**config.mk**
```make
export PLATFORM = ihp-sg13g2
export DESIGN_NAME = video_core_csr
export DESIGN_NICKNAME = d
export VERILOG_FILES = /design/src/rtl/video_csr_pkg.sv /design/src/rtl/video_csr_shadow.sv /design/src/rtl/video_core_csr.sv
export SDC_FILE = /design/constraint.sdc
export NUM_CORES = 1
export LEC_CHECK = 0
export BUFFER_PORTS_ARGS = -buffer_cell sg13g2_buf_2
export CAP_MARGIN = 30
export CORE_UTILIZATION = 55
export CTS_BUF_LIST = sg13g2_buf_8
export DETAILED_ROUTE_END_ITERATION = 8
export PLACE_DENSITY_LB_ADDON = 0.12
export SYNTH_ARGS = -nofsm -noshare
export SYNTH_HDL_FRONTEND = slang
export SYNTH_SLANG_ARGS = --single-unit
```
**constraint.sdc**
```tcl
create_clock -name sys_clk -period 2.55 [get_ports sys_clk]
set_input_delay 0 -clock sys_clk [delete_from_list [all_inputs] [get_ports sys_clk]]
set_output_delay 0 -clock sys_clk [all_outputs]
set_load 0.05 [all_outputs]
```
**src/rtl/video_csr_pkg.sv**
```systemverilog
`default_nettype none
// ============================================================================
//  Module      : video_csr_pkg
//  Description : Shared register addresses, bit positions and commit-FSM
//                state type for the video core control/status block.
//  Revision    : 1.0 - initial release
// ============================================================================
package video_csr_pkg;

    // Word addresses of the register map
    localparam int CSR_CTRL    = 0;
    localparam int CSR_STATUS  = 1;
    localparam int CSR_ACTIVE  = 2;
    localparam int CSR_SCRATCH = 3;

    // Bit positions inside CTRL and STATUS
    localparam int BYPASS_BIT  = 0;
    localparam int PEND_BIT    = 0;
    localparam int IRQ_BIT     = 1;

    // STATUS field holding the frame counter
    localparam int FCNT_LSB    = 16;
    localparam int FCNT_W      = 16;

    // Commit state machine: a shadow value is either in sync or waiting
    // for the next frame boundary.
    typedef enum logic [0:0] {
        IDLE    = 1'b0,
        PENDING = 1'b1
    } csr_state_t;

endpackage : video_csr_pkg
`default_nettype wire

```
**src/rtl/video_csr_shadow.sv**
```systemverilog
`default_nettype none
// ============================================================================
//  Module      : video_csr_shadow
//  Description : Generic shadow/active double buffer. Writes land in the
//                shadow copy; the active copy only changes on a commit
//                request (frame boundary). A write that coincides with the
//                commit request bypasses the shadow wait and commits at once.
//  Revision    : 1.0 - initial release
// ============================================================================
module video_csr_shadow
    import video_csr_pkg::*;
#(
    parameter int W = 9
) (
    input  logic         clk_i,
    input  logic         rst_i,
    input  logic         wr_en_i,
    input  logic [W-1:0] wr_data_i,
    input  logic         commit_req_i,
    output logic [W-1:0] shadow_o,
    output logic [W-1:0] active_o,
    output logic         pending_o,
    output logic         commit_o
);

    csr_state_t   state_q,  state_d;
    logic [W-1:0] shadow_q, shadow_d;
    logic [W-1:0] active_q, active_d;
    logic         commit_q, commit_d;

    // State and buffer registers; reset discards any pending value.
    always_ff @(posedge clk_i) begin
        if (rst_i) begin
            state_q  <= IDLE;
            shadow_q <= '0;
            active_q <= '0;
            commit_q <= 1'b0;
        end else begin
            state_q  <= state_d;
            shadow_q <= shadow_d;
            active_q <= active_d;
            commit_q <= commit_d;
        end
    end

    // Next-state logic: same-cycle write+commit wins regardless of state.
    always_comb begin
        state_d  = state_q;
        shadow_d = shadow_q;
        active_d = active_q;
        commit_d = 1'b0;
        if (wr_en_i && commit_req_i) begin
            shadow_d = wr_data_i;
            active_d = wr_data_i;
            commit_d = 1'b1;
            state_d  = IDLE;
        end else begin
            case (state_q)
                IDLE: begin
                    if (wr_en_i) begin
                        shadow_d = wr_data_i;
                        state_d  = PENDING;
                    end
                end
                PENDING: begin
                    if (commit_req_i) begin
                        active_d = shadow_q;
                        commit_d = 1'b1;
                        state_d  = IDLE;
                    end else if (wr_en_i) begin
                        shadow_d = wr_data_i;
                    end
                end
                default: state_d = IDLE;
            endcase
        end
    end

    assign shadow_o  = shadow_q;
    assign active_o  = active_q;
    assign pending_o = (state_q == PENDING);
    assign commit_o  = commit_q;

endmodule : video_csr_shadow
`default_nettype wire

```
**src/rtl/video_core_csr.sv**
```systemverilog
`default_nettype none
// ============================================================================
//  Module      : video_core_csr
//  Description : Avalon-MM slave CSR block for one video core. CTRL writes
//                are shadowed and committed to core_bypass/core_cfg only at
//                frame_start so a frame is never processed with mixed
//                settings. Reads have a fixed one-cycle latency.
//  Options     : VIDEO_CORE_CSR_IRQ_EN - adds irq output, STATUS.irq_flag
//                set on commit and write-1-to-clear.
//  Revision    : 1.0 - initial release
// ============================================================================
module video_core_csr
    import video_csr_pkg::*;
#(
    parameter int DW    = 32,
    parameter int AW    = 2,
    parameter int CFG_W = 8,
    parameter int CNT_W = 16
) (
    input  logic             sys_clk,
    input  logic             sys_rst,
    input  logic [AW-1:0]    avs_address,
    input  logic             avs_write,
    input  logic [DW-1:0]    avs_writedata,
    input  logic             avs_read,
    output logic [DW-1:0]    avs_readdata,
    output logic             avs_readdatavalid,
    input  logic             frame_start,
    output logic             core_bypass,
    output logic [CFG_W-1:0] core_cfg,
    output logic             commit_pulse
`ifdef VIDEO_CORE_CSR_IRQ_EN
    ,
    output logic             irq
`endif
);

    localparam int CTRL_W = CFG_W + 1;

    logic              w_ctrl_wr;
    logic              w_status_wr;
    logic              w_scratch_wr;
    logic [CTRL_W-1:0] w_shadow;
    logic [CTRL_W-1:0] w_active;
    logic              w_pending;
    logic              w_commit;
    logic              w_irq_flag;
    logic [31:0]       w_status;
    logic [DW-1:0]     w_rd_mux;

    logic [CNT_W-1:0]  frame_cnt_q, frame_cnt_d;
    logic [DW-1:0]     scratch_q,   scratch_d;
    logic [DW-1:0]     readdata_q,  readdata_d;
    logic              rdvalid_q,   rdvalid_d;

    assign w_ctrl_wr    = avs_write && (avs_address == AW'(CSR_CTRL));
    assign w_status_wr  = avs_write && (avs_address == AW'(CSR_STATUS));
    assign w_scratch_wr = avs_write && (avs_address == AW'(CSR_SCRATCH));

    video_csr_shadow #(
        .W (CTRL_W)
    ) u_shadow (
        .clk_i        (sys_clk),
        .rst_i        (sys_rst),
        .wr_en_i      (w_ctrl_wr),
        .wr_data_i    (avs_writedata[CTRL_W-1:0]),
        .commit_req_i (frame_start),
        .shadow_o     (w_shadow),
        .active_o     (w_active),
        .pending_o    (w_pending),
        .commit_o     (w_commit)
    );

    assign core_bypass  = w_active[BYPASS_BIT];
    assign core_cfg     = w_active[CFG_W:1];
    assign commit_pulse = w_commit;

`ifdef VIDEO_CORE_CSR_IRQ_EN
    logic irq_flag_q, irq_flag_d;

    // Sticky commit flag; a set in the same cycle as a clear takes priority.
    always_comb begin
        irq_flag_d = irq_flag_q;
        if (w_status_wr && avs_writedata[IRQ_BIT]) begin
            irq_flag_d = 1'b0;
        end
        if (w_commit) begin
            irq_flag_d = 1'b1;
        end
    end

    // Interrupt flag register.
    always_ff @(posedge sys_clk) begin
        if (sys_rst) begin
            irq_flag_q <= 1'b0;
        end else begin
            irq_flag_q <= irq_flag_d;
        end
    end

    assign w_irq_flag = irq_flag_q;
    assign irq        = irq_flag_q;
`else
    // STATUS writes have no effect in this build.
    assign w_irq_flag = 1'b0;
`endif

    // Frame counter and scratch register next-state.
    always_comb begin
        frame_cnt_d = frame_cnt_q;
        scratch_d   = scratch_q;
        if (frame_start) begin
            frame_cnt_d = frame_cnt_q + CNT_W'(1);
        end
        if (w_scratch_wr) begin
            scratch_d = avs_writedata;
        end
    end

    // STATUS word assembly; counter is truncated/zero-extended to 16 bits.
    always_comb begin
        w_status                           = '0;
        w_status[PEND_BIT]                 = w_pending;
        w_status[IRQ_BIT]                  = w_irq_flag;
        w_status[FCNT_LSB +: FCNT_W]       = FCNT_W'(frame_cnt_q);
    end

    // Read mux sees pre-write state, so a same-cycle write is not visible.
    always_comb begin
        w_rd_mux = '0;
        case (avs_address)
            AW'(CSR_CTRL):    w_rd_mux = DW'(w_shadow);
            AW'(CSR_STATUS):  w_rd_mux = DW'(w_status);
            AW'(CSR_ACTIVE):  w_rd_mux = DW'(w_active);
            AW'(CSR_SCRATCH): w_rd_mux = scratch_q;
            default:          w_rd_mux = '0;
        endcase
    end

    // Read response: data is captured only on a strobe and held otherwise.
    always_comb begin
        rdvalid_d  = avs_read;
        readdata_d = readdata_q;
        if (avs_read) begin
            readdata_d = w_rd_mux;
        end
    end

    // Register bank; frame_start during reset is discarded by priority.
    always_ff @(posedge sys_clk) begin
        if (sys_rst) begin
            frame_cnt_q <= '0;
            scratch_q   <= '0;
            readdata_q  <= '0;
            rdvalid_q   <= 1'b0;
        end else begin
            frame_cnt_q <= frame_cnt_d;
            scratch_q   <= scratch_d;
            readdata_q  <= readdata_d;
            rdvalid_q   <= rdvalid_d;
        end
    end

    assign avs_readdata      = readdata_q;
    assign avs_readdatavalid = rdvalid_q;

endmodule : video_core_csr
`default_nettype wire
```
==> results by group, run 1 <==
Synthesis
  – Syn_area_per_cell: 17.7 µm²
  – Synthesis-stage register bit count: 101
  – Post-Synthesis Cells: 493
  – Post-Syn Area: 8730 µm²
  – Synth unique cells: 33
  – Top_reg_cell synth: dfrbpq_1
  – YS warnings: 1
  – Sequential share of the synthesized area: 56.7%

Setup path
  – CP required: 2670 ps
  – CP Capture Type: flip-flop
  – Reg-to-Reg Start: frame_cnt_q[1]
  – Crit path kind: in2reg
  – R2r worst-path depth: 4
  – Critical path destination: u_shadow.active_o[6]
  – WP data arrival: 1580 ps
  – CP Launch Type: input port
  – CP Max Fanout: 8
  – FF-to-FF setup slack: 1280 ps
  – Crit path launch: frame_start
  – R2r endpoint: frame_cnt_q[15]

Global routing
  – GR Overflow Total: 0
  – Largest net degree at the start of global routing: 17
  – Initial antenna violation count: 0
  – Vias in the first global route: 4367
  – GRT Overall Usage: 9.51%
  – First-pass GRT wire length: 28600 µm

Outcome
  – Failing checks: fanout limit
  – Status: complete, but fails checks

Clock network
  – Later-pin clock latency in the skew report: 230 ps
  – Num CTS Buffers: 17
  – Setup Fix Bufs, Post-CTS: 0
  – CTS tree: done
  – CTS Sinks: 101
  – Root buf cell: buf_8
  – H-Tree Level Count: 4
  – Clock-pin slew on the worst setup and hold paths: 40 ps
  – Deepest clock path buffer count: 2

Finish
  – Ratio of cells with drive above 1 in the final layout: 13.9%
  – Final net count: 771
  – Area Growth Syn to Fin: 27.2%
  – End-of-flow core utilization: 73.2%
  – Diodes inserted: 0
  – Most frequent cells in the layout: dfrbpq_1, tiehi, nand2_1

Die
  – Tapcell Cnt: 0
  – Row count: 32
  – Core Area: 15200 µm²
  – Chip width: 161 µm
  – Die area: 25900 µm²
  – Initial Util: 57.6%
  – Die Y: 161 µm
  – IO Pins: 82

STA
  – Clk_skew: 5.38 ps
  – Max-fanout violation count: 1
  – Tmin final: 1460 ps
  – Fin crit share: 57.3%
  – Setup TNS: 0 ps
  – Max Clock Freq: 684 MHz
  – RSZ-0062 raised after global routing: no
  – Hold slack: 63.8 ps
  – Max-slew violations: 0
  – Final hold viol count: 0
  – Final setup vio count: 0
  – Slew HR: 82.3%
  – Slew @ Worst Pin: 444 ps

Detailed routing
  – Detailed Route WL: 17100 µm
  – WL per Instance: 23.1 µm
  – DRT Pass-1 Iters: 4
  – DR vias: 4036
  – Routed Antenna Nets: 0
  – Initial detailed-routing violation count: 220
  – Drc violations: 0
  – Avg Vias per Cell: 5.45

Power and ir drop
  – Peak VDD IR: 7070 µV
  – Total power: 3.34 mW
  – LEAKAGE: 311 nW
  – P per Cell Area: 301 nW/µm²

Min path
  – HP Class: in2reg

Run
  – Max Cap Viol: 0

Place
  – Number of port buffers: 81
  – HPWL after DPL: 12800 µm
  – RD Place Congestion: 0.484
## layout make-up
cell class | instances | area, µm²
Fill cell | 701 | 4060
Sequential cell | 101 | 4950
Timing Repair Buffer | 162 | 1630
Inverter | 6 | 34.5
Clock inverter | 11 | 59.9
Clock buffer | 17 | 401
Multi-Input combinational cell | 343 | 3290
Tie cell | 101 | 733
## kinds of logic (layout without fill, tap and decap cells)
kind of cell | Yosys count | after routing | synth area share, %
AOI/OAI and AO/OA | 107 | 107 | 12.0
muxes | 23 | 23 | 5.01
and+or+nand+nor | 199 | 199 | 18.4
xor gates and xnor gates | 14 | 14 | 2.33
other | 1 | 101 | 0.0832
DFF | 101 | 101 | 56.7
buffers and inverters | 48 | 196 | 5.51
## worst min-delay path by stage
| stage | start | end | slack, ps | cells after the start |
|---|---|---|---|---|
| after floorplan | avs_writedata[27] | scratch_q[27] | 110 | 2 |
| after global placement | avs_writedata[11] | scratch_q[11] | 170 | 3 |
| after detailed placement | avs_writedata[16] | scratch_q[16] | 180 | 3 |
| after CTS | sys_rst | scratch_q[12] | 50 | 3 |
| after global routing | sys_rst | scratch_q[11] | 80 | 3 |
| final | sys_rst | scratch_q[12] | 60 | 3 |
## stage by stage
stage / std cells / worst slack, ps / cell area, µm²
detailed placement: 679 / 1200 / 10100
finish: 741 / 1090 / 11100
CTS: 741 / 1100 / 11100
floorplan: 593 / 1620 / 9450
global route: 741 / 976 / 11100
global placement: 679 / 1300 / 10100
## sequential cells by signal, indices dropped and copies added, names as in the netlist
register            count
avs_readdatavalid       1
u_shadow.active_o       9
u_shadow.pending_o      1
avs_readdata           32
frame_cnt_q            16
scratch_q              32
u_shadow.shadow_o       9
u_shadow.commit_o       1
## synth_stat cells, types with 4 or more instances
| master | count | share of area (%) |
|---|---|---|
| dfrbpq_1 | 101 | 57 |
| nand2_1 | 96 | 8.0 |
| a21oi_1 | 53 | 5.5 |
| nor2_1 | 44 | 3.7 |
| o21ai_1 | 29 | 3.0 |
| nand3_1 | 24 | 2.5 |
| mux2_1 | 22 | 4.6 |
| buf_1 | 19 | 1.6 |
| a22oi_1 | 16 | 2.0 |
| buf_2 | 13 | 1.4 |
| xnor2_1 | 9 | 1.5 |
| a221oi_1 | 8 | 1.3 |
| nor2b_1 | 7 | 0.73 |
| and2_1 | 5 | 0.52 |
| buf_4 | 5 | 0.83 |
| buf_8 | 5 | 1.4 |
| inv_1 | 5 | 0.31 |
| xor2_1 | 5 | 0.83 |
| nand4_1 | 4 | 0.50 |
| nor4_1 | 4 | 0.50 |
## power breakdown
group	switching (mW)	internal, mW	total (mW)
clock network	0.397	0.499	0.896
logic	0.138	0.0959	0.234
registers	0.0174	2.19	2.21
total	0.553	2.79	3.34
## critical path, stage by stage
cell and delay [ps]:
dlygate4sd3_1 350, buf_2 110, buf_1 160, nand2_2 150
o21ai_1 260, buf_1 190, buf_1 180, nand3_1 100
nor2b_1 90
## routing by layer
layer	vias up	wire length [µm]	global-route usage, %
Metal1	2142	-	-
Metal3	71	7300	14.5
Metal4	0	493	0.227
Metal5	-	0	0
Metal2	1823	9320	24.5
## timing repair
action                                  CTS  global route
hold buffers                             34             0
endpoints found under the setup margin    0             0
resized for setup                         0             0
endpoints found under the hold margin    43             0
Power figures use the tool's default switching activity.
==> run 2: changes to the inputs <==
- clock period: 2.55 -> 1.5 ns (I/O delays scaled with it)
==> run 2 against run 1 <==
Effect of this change: the run still ends with fanout limit unresolved; combinational power is 71% higher; core utilization is 0.48 points higher; global-route usage is 0.28 points lower; clock power is 70% higher; worst hold slack worse by 42 ps; first-iteration DRC count is 25% higher; largest power group unchanged.
==> results by group, run 2 (synthesis gave the netlist of run 1 again) <==
Outcome
  – Status: complete, but fails checks (unchanged)
  – Failing checks: fanout limit (unchanged)

Finish
  – Diodes inserted: 0 (unchanged)
  – Layout Cells excl Fill: 746 (was 741)
  – Final net count: 776 (was 771)
  – Ratio of cells with drive above 1 in the final layout: 14.1% (was 13.9%)
  – End-of-flow core utilization: 73.7% (was 73.2%)
  – Most frequent cells in the layout: dfrbpq_1, tiehi, nand2_1 (unchanged)
  – Area Growth Syn to Fin: 28.0% (was 27.2%)

Power and ir drop
  – Total power: 5.67 mW (was 3.34 mW)
  – P per Cell Area: 508 nW/µm² (was 301 nW/µm²)
  – Int Pwr: 4.74 mW (was 2.79 mW)
  – Sequential share of power: 66.2% (about the same)
  – Switch Pwr: 934 µW (was 553 µW)
  – Sw Share: 16.5% (about the same)
  – Comb pwr share: 7.1% (was 7.0%)
  – Peak VDD IR: 11100 µV (was 7070 µV)
  – LEAKAGE: 315 nW (was 311 nW)
  – Clock network fraction of design power: 26.7% (was 26.8%)

STA
  – Slew @ Worst Pin: 370 ps (was 444 ps)
  – Fin crit share: 82.6%
  – Hold slack: 22.1 ps (was 63.8 ps)
  – Slew HR: 85.3% (was 82.3%)
  – Setup TNS: 0 ps (unchanged)
  – Final setup vio count: 0 (unchanged)
  – Max-slew violations: 0 (unchanged)
  – Tmin final: 1240 ps
  – Clk_skew: 2.49 ps (was 5.38 ps)
  – Max-fanout violation count: 1 (unchanged)
  – RSZ-0062 raised after global routing: no (unchanged)
  – Max Clock Freq: 807 MHz
  – Final hold viol count: 0 (unchanged)

Die
  – Core Area: 15200 µm² (unchanged)
  – Row count: 32 (unchanged)
  – Tapcell Cnt: 0 (unchanged)
  – IO Pins: 82 (unchanged)
  – Initial Util: 57.6% (unchanged)
  – Chip width: 161 µm (unchanged)
  – Die Y: 161 µm (unchanged)
  – Die area: 25900 µm² (unchanged)

Place
  – Number of port buffers: 81 (unchanged)
  – HPWL after DPL: 13000 µm (was 12800 µm)
  – Placed insts: 682 (was 679)
  – RD Place Congestion: 0.493 (was 0.484)

Setup path
  – CP required: 1600 ps (was 2670 ps)
  – Crit path kind: reg2reg (was in2reg)
  – CP Max Fanout: 6 (was 8)
  – CP Capture Type: flip-flop (unchanged)
  – WP data arrival: 1340 ps (was 1580 ps)
  – CP Launch Type: flip-flop (was input port)

Detailed routing
  – Detailed Route WL: 17000 µm (was 17100 µm)
  – Drc violations: 0 (unchanged)
  – Initial detailed-routing violation count: 274 (was 220)
  – Routed Antenna Nets: 0 (unchanged)
  – DR vias: 4020 (was 4036)
  – Avg Vias per Cell: 5.39 (was 5.45)
  – DRT Pass-1 Iters: 4 (unchanged)
  – WL per Instance: 22.8 µm (was 23.1 µm)

Clock network
  – Root buf cell: buf_8 (unchanged)
  – H-Tree Level Count: 4 (unchanged)
  – Hold Buf Count CTS: 36 (was 34)
  – Later-pin clock latency in the skew report: 230 ps (about the same)
  – CTS resizes: 0 (unchanged)
  – Num CTS Buffers: 17 (unchanged)
  – CTS tree: done (unchanged)
  – Setup Fix Bufs, Post-CTS: 0 (unchanged)
  – CTS Sinks: 101 (unchanged)
  – Clock-pin slew on the worst setup and hold paths: 30 ps (was 40 ps)
  – Deepest clock path buffer count: 2 (unchanged)

Global routing
  – GR Overflow Total: 0 (unchanged)
  – Largest net degree at the start of global routing: 17 (unchanged)
  – GRT Overall Usage: 9.24% (was 9.51%)
  – Vias in the first global route: 4210 (was 4367)
  – First-pass GRT wire length: 27800 µm (was 28600 µm)
  – Initial antenna violation count: 0 (unchanged)

Min path
  – HP Class: in2reg (unchanged)

Run
  – Max Cap Viol: 0 (unchanged)
-- run 2: changes by cell type in the layout (fill, tap and decap cells not counted), sizes merged --
cell         change
buf              +3
dlygate4sd3      +2
-- run 2: final cells by class --
class | instances | area, µm²
clock buffer | 17 | 401
clock inverter | 11 | 59.9
fill | 684 | 3980
inverter | 6 | 34.5
multi-input combinational | 343 | 3290
sequential | 101 | 4950
tie | 101 | 733
timing repair buffer | 167 | 1700
-- run 2: per-layer routing --
layer	GRT usage [%]	routed length, µm	up-vias
Metal1	-	-	2157
Metal4	0.105	632	2
Metal3	13.8	7110	100
Metal2	24.3	9240	1761
Metal5	0	1	-
-- run 2: metrics by stage --
step           cell area (µm²)  worst slack (ps)
3_5_place_dp             10100               291
3_3_place_gp             10100               359
5_1_grt                  11200               159
4_1_cts                  11200               280
2_1_floorplan             9450               569
6_report                 11200               261
-- run 2: worst paths after layout --
check                   start  slack (ps)                to  cells past startpoint
max reg2reg    frame_cnt_q[0]         260   frame_cnt_q[15]                      4
min reg2reg  avs_readdata[13]         300  avs_readdata[13]                      2
min               frame_start          20    frame_cnt_q[0]                      3
max            frame_cnt_q[0]         260   frame_cnt_q[15]                      4
-- run 2: power groups by stage --
stage / clock network (mW) / logic, mW / registers [mW]
after global routing: 1.65 / 0.440 / 3.76
after floorplan: 0 / 0.195 / 3.83
after detailed placement: 0 / 0.338 / 3.79
after CTS: 1.54 / 0.393 / 3.76
final: 1.52 / 0.401 / 3.76
after global placement: 0 / 0.331 / 3.79
-- run 2: critical path, stage by stage (launching register included) --
cell and delay (ps):
dfrbpq_1 250, nand4_1 350, nor4_2 270, nand3_1 140, a21oi_1 90
